[src/rtl/lynx_pkg.sv]
// Shared constants and types for the Lynx clock-enable logic.
// CPU divider ratios and the speed-mode encoding used by the enable generator.
package lynx_pkg;

    localparam int CPU_DIV_4M = 12;
    localparam int CPU_DIV_6M = 8;
    localparam int CC_BITS    = 4;

    typedef enum logic {
        SPEED_4M = 1'b0,
        SPEED_6M = 1'b1
    } speed_t;

    function automatic logic [CC_BITS-1:0] cpu_div(input speed_t spd);
        return (spd == SPEED_6M) ? CC_BITS'(CPU_DIV_6M) : CC_BITS'(CPU_DIV_4M);
    endfunction

endpackage

[src/rtl/enables_if.sv]
// Control inputs and enable/reset outputs of the clock-enable generator.
// master drives the requests; slave is the enables block itself.
interface enables_if;

    logic turbo;
    logic hold;
    logic rreq;
    logic ce12M;
    logic ce6M;
    logic cpuPe;
    logic cpuNe;
    logic speed;
    logic rst;

    modport master (
        output turbo, hold, rreq,
        input  ce12M, ce6M, cpuPe, cpuNe, speed, rst
    );

    modport slave (
        input  turbo, hold, rreq,
        output ce12M, ce6M, cpuPe, cpuNe, speed, rst
    );

endinterface

[src/rtl/enables_rststretch.sv]
// Power-on / soft-reset stretcher: a saturating counter whose
// not-yet-saturated state is the stretched system reset.
module rststretch #(
    parameter int POR_BITS = 16
) (
    input  logic clock,
    input  logic reset,
    input  logic rreq,
    output logic rst
);

    logic [POR_BITS-1:0] por_reg;
    logic [POR_BITS-1:0] por_next;

    always_ff @(posedge clock or posedge reset) begin
        if (reset) begin
            por_reg <= '0;
        end else begin
            por_reg <= por_next;
        end
    end

    // A soft-reset request restarts the stretch even while counting.
    always_comb begin
        por_next = por_reg;
        if (rreq) begin
            por_next = '0;
        end else if (!(&por_reg)) begin
            por_next = por_reg + 1'b1;
        end
    end

    assign rst = ~(&por_reg);

endmodule

[src/rtl/enables.sv]
// Video pixel/fetch enables, switchable 4/6 MHz CPU edge enables with freeze,
// and the stretched system reset, all derived from the 48 MHz clock.
module enables
    import lynx_pkg::*;
#(
    parameter int POR_BITS = 16
) (
    input  logic     clock,
    input  logic     reset,
    enables_if.slave bus
);

    logic [2:0]         vc_reg;
    logic [2:0]         vc_next;
    logic [CC_BITS-1:0] cc_reg;
    logic [CC_BITS-1:0] cc_next;
    speed_t             speed_reg;
    speed_t             speed_next;

    logic [CC_BITS-1:0] div_n;
    logic [CC_BITS-1:0] cc_last;
    logic [CC_BITS-1:0] cc_half;

    assign div_n   = cpu_div(speed_reg);
    assign cc_last = div_n - 4'd1;
    assign cc_half = (div_n >> 1) - 4'd1;

    // State register
    always_ff @(posedge clock or posedge reset) begin
        if (reset) begin
            vc_reg    <= '0;
            cc_reg    <= '0;
            speed_reg <= SPEED_4M;
        end else begin
            vc_reg    <= vc_next;
            cc_reg    <= cc_next;
            speed_reg <= speed_next;
        end
    end

    // Next state: speed may only change at a wrap so a CPU period is never cut short.
    always_comb begin
        vc_next    = vc_reg + 3'd1;
        cc_next    = cc_reg;
        speed_next = speed_reg;
        if (!bus.hold) begin
            if (cc_reg == cc_last) begin
                cc_next    = '0;
                speed_next = speed_t'(bus.turbo);
            end else begin
                cc_next = cc_reg + 4'd1;
            end
        end
    end

    // Outputs decoded straight from registered state; hold only masks CPU edges.
    always_comb begin
        bus.ce12M = &vc_reg[1:0];
        bus.ce6M  = &vc_reg;
        bus.cpuPe = !bus.hold && (cc_reg == cc_half);
        bus.cpuNe = !bus.hold && (cc_reg == cc_last);
        bus.speed = speed_reg;
    end

    rststretch #(
        .POR_BITS(POR_BITS)
    ) u_rststretch (
        .clock(clock),
        .reset(reset),
        .rreq (bus.rreq),
        .rst  (bus.rst)
    );

endmodule
[src/flat_wrapper.sv]
// flat-port wrapper written by rule: the top's interface ports become plain ports
module enables_flat import lynx_pkg::*;
#(
    parameter int POR_BITS = 16
)
  (clock, reset, bus_turbo, bus_hold, bus_rreq, bus_ce12M, bus_ce6M, bus_cpuPe, bus_cpuNe, bus_speed, bus_rst);
  enables_if bus_i ();
  input  logic clock;
  input  logic reset;
  input wire logic [$bits(bus_i.turbo)-1:0] bus_turbo;
  input wire logic [$bits(bus_i.hold)-1:0] bus_hold;
  input wire logic [$bits(bus_i.rreq)-1:0] bus_rreq;
  output wire logic [$bits(bus_i.ce12M)-1:0] bus_ce12M;
  output wire logic [$bits(bus_i.ce6M)-1:0] bus_ce6M;
  output wire logic [$bits(bus_i.cpuPe)-1:0] bus_cpuPe;
  output wire logic [$bits(bus_i.cpuNe)-1:0] bus_cpuNe;
  output wire logic [$bits(bus_i.speed)-1:0] bus_speed;
  output wire logic [$bits(bus_i.rst)-1:0] bus_rst;
  assign bus_i.turbo = bus_turbo;
  assign bus_i.hold = bus_hold;
  assign bus_i.rreq = bus_rreq;
  assign bus_ce12M = bus_i.ce12M;
  assign bus_ce6M = bus_i.ce6M;
  assign bus_cpuPe = bus_i.cpuPe;
  assign bus_cpuNe = bus_i.cpuNe;
  assign bus_speed = bus_i.speed;
  assign bus_rst = bus_i.rst;
  enables #(.POR_BITS(POR_BITS)) u_core (.clock(clock), .reset(reset), .bus(bus_i));
endmodule
[config.mk]
export PLATFORM = asap7
export DESIGN_NAME = enables_flat
export DESIGN_NICKNAME = d
export VERILOG_FILES = /design/src/rtl/lynx_pkg.sv /design/src/rtl/enables_if.sv /design/src/rtl/enables_rststretch.sv /design/src/rtl/enables.sv /design/src/flat_wrapper.sv
export SDC_FILE = /design/constraint.sdc
export NUM_CORES = 1
export LEC_CHECK = 0
export BUFFER_PORTS_ARGS = -buffer_cell BUFx2_ASAP7_75t_R
export CAP_MARGIN = 20
export CORE_AREA = 3 3 10.3 10.5
export CORNER = WC
export CTS_CLUSTER_DIAMETER = 30
export DETAILED_ROUTE_END_ITERATION = 6
export DIE_AREA = 0 0 13.3 13.5
export RECOVER_POWER = 25
export SLEW_MARGIN = 15
export SYNTH_ARGS = -nofsm -noshare
export SYNTH_HDL_FRONTEND = slang
export SYNTH_SLANG_ARGS = --single-unit
[constraint.sdc]
# times in ps, capacitances in fF
create_clock -name clock -period 385 [get_ports clock]
set_input_delay 19.25 -clock clock [delete_from_list [all_inputs] [get_ports clock]]
set_output_delay 19.25 -clock clock [all_outputs]
set_load 10 [all_outputs]
# Yosys cells after proc, flatten, opt, wreduce, memory -nomap -nowiden
# Cells that the tools add are included.
# Widths: inputs -> output; s select.
# op_classes
n_addsub	5
eq_ne	3
muxes	4
n_bitwise	2
reduce_logical	7
# ops
op	count
$mux 16	2
$add 16x1->16 const B	1
$reduce_and 16->1	1
$eq 4x4->1	2
$add 4x1->4 const B	1
$mux 4	1
$reduce_and 2->1	2
$sub 3x1->4 const B	1
$sub 4x1->4 const B	1
$add 3x1->3 const B	1
$mux 3	1
$reduce_and 3->1	1
$logic_and 1x1->1	2
$ne 2x2->1 const B	1
$not 1->1	2
$logic_not 1->1	1
# totals
reg_bits	24
inputBits	5
out_inout_bits	6
word_cells	25

# Logic depth before layout (Yosys ltp)
# Gate-level depths: netlist of the first run.
# depth
depth_word	4
depth_mapped	7
ltp_nobuf	4

# Modules after synthesis
# A second synthesis of the first run with hierarchy kept.
# unflattened
hier_cells	124
hier_area_um2	18.852
# modules_own_cells
module	instances	cells_each	area_per_inst_um2	seq_area_each_um2
rststretch	1	85	12.758	6.065
enables	1	39	6.094	3.033

# Worst setup path after synthesis of the first run
# Ideal clock, no wire load.
# synth_path
kind	reg-to-reg
startpoint	register u_core.speed_reg (netlist: u_core.bus.speed)
endpoint	register u_core.speed_reg (netlist: u_core.bus.speed)
setup_time_ps	35.8
t_arrival_ps	384.4
t_required_ps	349.2
slack_ps	-35.2
path_stages_with_launch	5
path_buffers	0
period_less_slack_ps	420.2
cell_sequence	DFFASRHQNx1 -> INVx1 -> OR3x1 -> AOI21x1 -> OA21x2
# synth_via
elab_chain_len	4
# synth_lines
item	line	source
start: declaration	enables.sv:17	speed_t speed_reg;
start signal: assignment	enables.sv:37	speed_reg <= speed_next;
$mux 3	lynx_pkg.sv:15	return (spd == SPEED_6M) ? CC_BITS'(CPU_DIV_6M) : CC_BITS'(CPU_DIV_4M);
$sub 4x1->4	enables.sv:25	assign cc_last = div_n - 4'd1;
$eq 4x4->1	enables.sv:47	if (cc_reg == cc_last) begin
$reduce_and 2->1 (no line)	--	
# Every way passes these cells.
# A chain may end at the register's enable or synchronous reset.

# Final worst setup path of the first run
# layout_path
startpoint	register u_core.u_rststretch.por_reg[11]
endpoint	output bus_rst
# layout_via
elab_chain_len	2
# layout_lines
item	line	source
start: declaration	enables_rststretch.sv:12	logic [POR_BITS-1:0] por_reg;
start signal: assignment	enables_rststretch.sv:19	por_reg <= por_next;
$reduce_and 16->1	enables_rststretch.sv:33	assign rst = ~(&por_reg);
$not 1->1	enables_rststretch.sv:33	
end: declaration	flat_wrapper.sv:18	output wire logic [$bits(bus_i.rst)-1:0] bus_rst;
# Every way passes these cells.

==> metrics.txt, run 1 <==
Die Footprint=179.6 sq um; Post-Route Setup TNS=0 ps; Pre-antenna DRT Iters=4; wire length per cell=approximately 1.5 microns; H-Tree Level Count=1; share of layout cells above drive strength 1=40.11%; Post-route DRC=0; row count=26; Post-Syn Instances=126; Worst-path clk slew=67 ps; critical-path cell list=OR5x2, NOR2x2, NAND2x2, BUFx6f; Max Clk Rate=about 2600 MHz; worst-skew pair later-pin latency=75 ps; Post-synth ARST share=100.0%; # setup viols final=0; slowest stage delay, CP=between 100 and 150 ps; Top FF cell, synth=DFFASRHQNx1; Die Y=between 10 and 15 microns; WL M3=188 microns; max_slew headroom=49.64%; Post-Place Setup Slack=19.09 ps; Area contributors post-synth=DFFASRHQNx1 (46%), XNOR2x2 (5.7%), AOI21x1 (5.3%); Final Wtd Congestion=0.5013; VDD IR max=1.597 mV; TritonCTS clock tree=done; final worst-path cycle share=99.96%; register bit total from synthesis=24; Port Buffers=10; CP max FO=2; Critical Path Sink Type=output pin; CTS Buf Count=3; Die X-Extent=13.30 microns; final setup margin=0.1481 ps; largest net degree at the start of global routing=15; Syn Area/Cell=0.1563 sq um; Max Cap Violations=0; max FFs per register=16; global-route wire length before repair=589 microns; total track usage=2.449%; status=completed; Synthesis Warnings=1; initial detailed-routing violation count=26; RSZ-0062 raised after global routing=yes; area leader, netlist=DFFASRHQNx1; Setup Skew=8.339 ps; startpoint types=register; I/O Pins=11; DP Area=23.52 sq um; LEAKAGE=253.9 nW; critical path class=register to output pin; Distinct cells, synth=27; via count=1377; M4 wire len=18 microns; Max Root-Sink Buffers=2; register area share after synthesis=a little under half; Worst Hold Class=input pin to register; Worst Tran Pin Value=161.1 ps; M2 WL=approximately 130 microns; vias per cell=5.762; Final Hold Fails=0; # diodes=0; CP max stage cell=DFFASRHQNx1; Post-Layout Cell Count=239; Critical Path RT=366 ps; Syn-to-layout area delta=27.46%; WP data arrival=366 ps; Cell Area, Synth=19.70 sq um; Core Region=just over 50 sq um; number of global-route vias before repair=about 1300; detailed-placement wirelength estimate=268.2 microns; max-slew violations=0; PD cells=5295 mW/mm^2; Post-Route WL=356 microns; gr ovfl total=0; clock sinks=24; most frequent cells in the layout=BUFx2 (37), DFFASRHQNx1 (24), TIEHIx1 (24); share of the synthesized area in the top cell type=between 40% and 50%; Placed Cells=221; initial core utilization=38.78%; ANT nets after route=0; final instance area=25.11 sq um; clk root buf=BUFx2; commonest non-fill, non-tap cell in the layout=BUFx2; min Tclk post-route=roughly 380 ps; Final nets=193
==> path summary, 6_finish.rpt <==
| path | start | to | slack, ps | depth (start not counted) |
|---|---|---|---|---|
| max reg2reg | u_core.u_rststretch.por_reg[4]$_DFFE_PP0P_ | u_core.u_rststretch.por_reg[15]$_DFFE_PP0P_ | 10 | 4 |
| min reg2reg | u_core.vc_reg[0]$_DFF_PP0_ | u_core.vc_reg[0]$_DFF_PP0_ | 87 | 0 |
| max | u_core.u_rststretch.por_reg[11]$_DFFE_PP0P_ | bus_rst | 0.1 | 4 |
| min in group asynchronous | reset | u_core.vc_reg[0]$_DFF_PP0_ | 23 | 4 |
| min | bus_turbo | u_core.bus.speed$_DFFE_PP0P_ | 10 | 4 |
| max in group asynchronous | reset | u_core.u_rststretch.por_reg[5]$_DFFE_PP0P_ | 225 | 5 |
==> metrics by stage <==
step | power, mW | hold WS, ps | util (%)
2_1_floorplan | 0.09177 | 37.68 | -
3_3_place_gp | 0.09695 | 65.64 | 46.30
3_5_place_dp | 0.09833 | 67.21 | 46.30
4_1_cts | 0.1306 | 8.658 | 48.88
5_1_grt | 0.1382 | 5.776 | 49.43
6_report | 0.1329 | 9.591 | 49.43
==> synthesized netlist by cell type, drive strengths merged (4+ instances only) <==
master and n:
DFFASRHQN 24, AOI21 9, XNOR2 7, NOR2 8
OR4 6, AND3 6, INV 14, BUF 7
NAND2 5, OAI21 4, OR3 11
==> layer usage <==
| metal | up-vias | share of wire, % | global-route usage [%] |
|---|---|---|---|
| M4 | 16 | 5.1 | 0.6773 |
| M1 | 532 | - | - |
| M2 | 776 | 38 | 4.964 |
| M7 | - | 0 | 0 |
| M3 | 53 | 53 | 5.214 |
| M6 | 0 | 0 | 0 |
| M5 | 0 | 3.9 | 0.9457 |
==> power breakdown <==
part | switching, mW | internal (mW) | total, mW
Sequential | 0.00548 | 0.0480 | 0.0535
Clock | 0.0180 | 0.00727 | 0.0253
Combinational | 0.0290 | 0.0249 | 0.0541
==> layout make-up <==
class,count,area (sq um)
flip-flops and latches,24,9.098
clock inverters,1,0.07290
clock buffers,3,0.2187
well taps,52,1.516
inverters,14,0.6269
repair buffers,41,3.266
tie cells,24,1.050
fillers,258,25.69
multi-input cells,80,9.258
==> logic make-up (layout without fill, tap and decap cells) <==
logic type             after synthesis  in the layout  share of synthesized area, %
AO/OA/AOI/OAI                       27             27                         17.91
XOR/XNOR                             9              9                         7.328
AND/OR/NAND/NOR                     44             44                         21.47
flip-flops                          24             24                         46.19
buffers and inverters               21             59                         6.884
other                                1             24                        0.2221
==> timing repair <==
item | in CTS | in global routing
pin swaps | 2 | 1
setup buffers | 6 | 2
endpoints found under the setup margin | 3 | 3
resized for setup | 5 | 5
hold endpoints to repair | 25 | 0
hold buffers | 6 | 0
==> worst max-delay path: cells and delay by family, from the launching register on <==
family	cells	cell delay (ps)
and+or+nand+nor	3	146
DFF	1	108
buffers and inverters	1	36
(Power assumes the default switching activity.)
==> inputs of run 2 (changes only) <==
--- a/config.mk
+++ b/config.mk
@@ -13,6 +13,7 @@
 export DETAILED_ROUTE_END_ITERATION = 6
 export DIE_AREA = 0 0 13.3 13.5
 export RECOVER_POWER = 25
+export SETUP_SLACK_MARGIN = 40.0
 export SLEW_MARGIN = 15
 export SYNTH_ARGS = -nofsm -noshare
 export SYNTH_HDL_FRONTEND = slang
==> run 2 against run 1 <==
The flow now finishes with violations (negative setup slack). Clock power is essentially flat. Die area is the same. Clock skew grew 2.3 ps. Worst setup slack lost 0.97 ps. Critical path depth is the same. Sequential cell count is the same. Sequential power grew 2%. Wire length grew 1.7%. Count of clock-buffer cells in the layout is the same. Total power shrank 0.93%. Hold slack lost 1.5 ps. Critical endpoint unchanged. Highest routed layer unchanged.
==> metrics.txt, run 2 (same netlist as run 1, synthesis figures left out) <==
total track usage=2.467% (was 2.449%); critical-path cell list=OR5x2, NOR2x2, NAND2x2, BUFx6f (unchanged); WHS Path Cells=4 (unchanged); max FFs per register=16 (unchanged); Syn-to-layout area delta=33.23% (was 27.46%); Switching Share=39.60% (was 39.47%); H-Tree Level Count=1 (unchanged); Die Y=13.50 microns (unchanged); final worst-path cycle share=100.2% (was 99.96%); share of layout cells above drive strength 1=43.88% (was 40.11%); failing checks=negative setup slack; Pre-antenna DRT Iters=4 (unchanged); startpoint types=register (unchanged); r2r setup slk=-0.2 ps (was 10 ps); CTS Buf Count=3 (unchanged); min Tclk post-route=385.8 ps (was 384.9 ps); Post-Route WL=362 microns (was 356 microns); Post-route DRC=0 (unchanged); CP max FO=2 (unchanged); I/O Pins=11 (unchanged); Post-Layout Cell Count=248 (was 239); Post-Route Setup TNS=-0.9999 ps (was 0 ps); M2 WL=135 microns (was 134 microns); final instance area=26.24 sq um (was 25.11 sq um); Final nets=202 (was 193); largest net degree at the start of global routing=15 (unchanged); detailed-placement wirelength estimate=268 microns (was 268.2 microns); Setup Skew=10.64 ps (was 8.339 ps); # setup viols final=2 (was 0); clock sinks=24 (unchanged); M4 wire len=24 microns (was 18 microns); min-delay src=bus_turbo (unchanged); Critical Path RT=366 ps (about the same); global-route wire length before repair=598 microns (was 589 microns); Final Wtd Congestion=0.5324 (was 0.5013); hold endpoint=u_core.bus.speed$_DFFE_PP0P_ (unchanged); Worst Tran Pin Value=144.1 ps (was 161.1 ps); Seq pwr share=41.4% (was 40.3%); gr ovfl total=0 (unchanged); row count=26 (unchanged); initial detailed-routing violation count=25 (was 26); vias per cell=5.637 (was 5.762); Gate power share=39.6% (was 40.7%); ANT nets after route=0 (unchanged); VDD IR max=1.336 mV (was 1.597 mV); commonest non-fill, non-tap cell in the layout=BUFx2 (unchanged); PD cells=5018 mW/mm^2 (was 5295 mW/mm^2); DP Area=23.66 sq um (was 23.52 sq um); Int Power=0.07926 mW (was 0.08021 mW); max_slew headroom=54.98% (was 49.64%); Final Hold Fails=0 (unchanged); r2r startpoint=u_core.u_rststretch.por_reg[2]$_DFFE_PP0P_ (was u_core.u_rststretch.por_reg[4]$_DFFE_PP0P_); Critical Path Sink Type=output pin (unchanged); WL M3=184 microns (was 188 microns); most frequent cells in the layout=BUFx2 (39), DFFASRHQNx1 (24), TIEHIx1 (24) (was BUFx2 (37), DFFASRHQNx1 (24), TIEHIx1 (24)); RSZ-0062 raised after global routing=yes (unchanged); LEAKAGE=289.1 nW (was 253.9 nW); Port Buffers=10 (unchanged); slowest stage delay, CP=108 ps (about the same); wire length per cell=1.460 microns (was 1.490 microns); Core Region=50.80 sq um (unchanged); CP max stage cell=DFFASRHQNx1 (unchanged); Die X-Extent=13.30 microns (unchanged); R2R cell count=5 (was 4); Max Cap Violations=0 (unchanged); Worst-path clk slew=68 ps (was 67 ps); Max Clk Rate=2592 MHz (was 2598 MHz); max-slew violations=0 (unchanged); total power after layout=0.1317 mW (was 0.1329 mW); number of global-route vias before repair=1343 (was 1290); clk root buf=BUFx2 (unchanged); reg-to-reg endpoint=u_core.u_rststretch.por_reg[7]$_DFFE_PP0P_ (was u_core.u_rststretch.por_reg[15]$_DFFE_PP0P_); Die Footprint=179.6 sq um (unchanged); # diodes=0 (unchanged); WP data arrival=367 ps (was 366 ps); P_sw=0.05216 mW (was 0.05248 mW); worst-skew pair later-pin latency=76 ps (was 75 ps); Worst Hold Class=input pin to register (unchanged); TritonCTS clock tree=done (unchanged); status=complete, but fails checks (was completed); critical path class=register to output pin (unchanged); Placed Cells=222 (was 221); via count=1398 (was 1377); final setup margin=-0.8222 ps (was 0.1481 ps); Max Root-Sink Buffers=2 (unchanged); initial core utilization=38.78% (unchanged); clock share of power=19.1% (was 19.0%)
[run 2: changes by cell type in the layout (fill, tap and decap cells not counted), sizes merged]
cell	change
BUF	+9
[run 2: how the worst max path moves through the flow]
stage	start	to	cells past startpoint
global route	u_core.u_rststretch.por_reg[9]$_DFFE_PP0P_	bus_rst	4
detailed placement	u_core.u_rststretch.por_reg[4]$_DFFE_PP0P_	u_core.u_rststretch.por_reg[15]$_DFFE_PP0P_	4
floorplan	u_core.u_rststretch.por_reg[1]$_DFFE_PP0P_	u_core.u_rststretch.por_reg[13]$_DFFE_PP0P_	6
finish	u_core.u_rststretch.por_reg[9]$_DFFE_PP0P_	bus_rst	4
global placement	u_core.u_rststretch.por_reg[4]$_DFFE_PP0P_	u_core.u_rststretch.por_reg[15]$_DFFE_PP0P_	4
CTS	u_core.u_rststretch.por_reg[9]$_DFFE_PP0P_	bus_rst	4
[run 2: routing by layer]
layer | up-vias | global-route usage (%) | part of all wire, %
M1 | 550 | - | -
M2 | 784 | 4.887 | 37
M3 | 47 | 5.230 | 51
M4 | 17 | 1.071 | 6.6
M5 | 0 | 0.7206 | 4.7
M6 | 0 | 0 | 0
M7 | - | 0 | 0
[run 2: metrics by stage]
| stage | hold WS [ps] | worst slack (ps) | util [%] |
|---|---|---|---|
| 5_1_grt | 4.080 | -12.50 | 51.66 |
| 2_1_floorplan | 37.68 | -27.77 | - |
| 4_1_cts | 7.365 | -1.567 | 50.98 |
| 3_3_place_gp | 62.09 | 22.08 | 46.58 |
| 3_5_place_dp | 62.81 | 15.55 | 46.58 |
| 6_report | 8.137 | -0.8222 | 51.66 |
[run 2: power groups by stage]
stage | registers, mW | clock network [mW] | logic (mW)
finish | 0.0545 | 0.0251 | 0.0521
global placement | 0.0563 | 0 | 0.0407
detailed placement | 0.0566 | 0 | 0.0417
CTS | 0.0544 | 0.0254 | 0.0516
floorplan | 0.0561 | 0 | 0.0357
global route | 0.0549 | 0.0272 | 0.0547
[run 2: timing repair]
item | CTS | global route
pin swaps | 7 | 0
gates resized for setup | 16 | 6
hold buffers | 6 | 0
setup endpoints to repair | 15 | 22
hold endpoints to repair | 25 | 0
setup buffers | 13 | 3
[run 2: area by class of cell]
type	instances	area [sq um]
Fill cell	286	24.55
Tap cell	52	1.516
Tie cell	24	1.050
Sequential cell	24	9.098
Clock buffer	3	0.2187
Inverter	14	0.6269
Clock inverter	1	0.07290
Timing Repair Buffer	50	4.199
Multi-Input combinational cell	80	9.462
[run 2: worst max-delay path, delay by kind of cell (launching register included)]
| family | cells | cell delay (ps) |
|---|---|---|
| AND/OR/NAND/NOR | 3 | 145 |
| flip-flops | 1 | 108 |
| buffers and inverters | 1 | 36 |
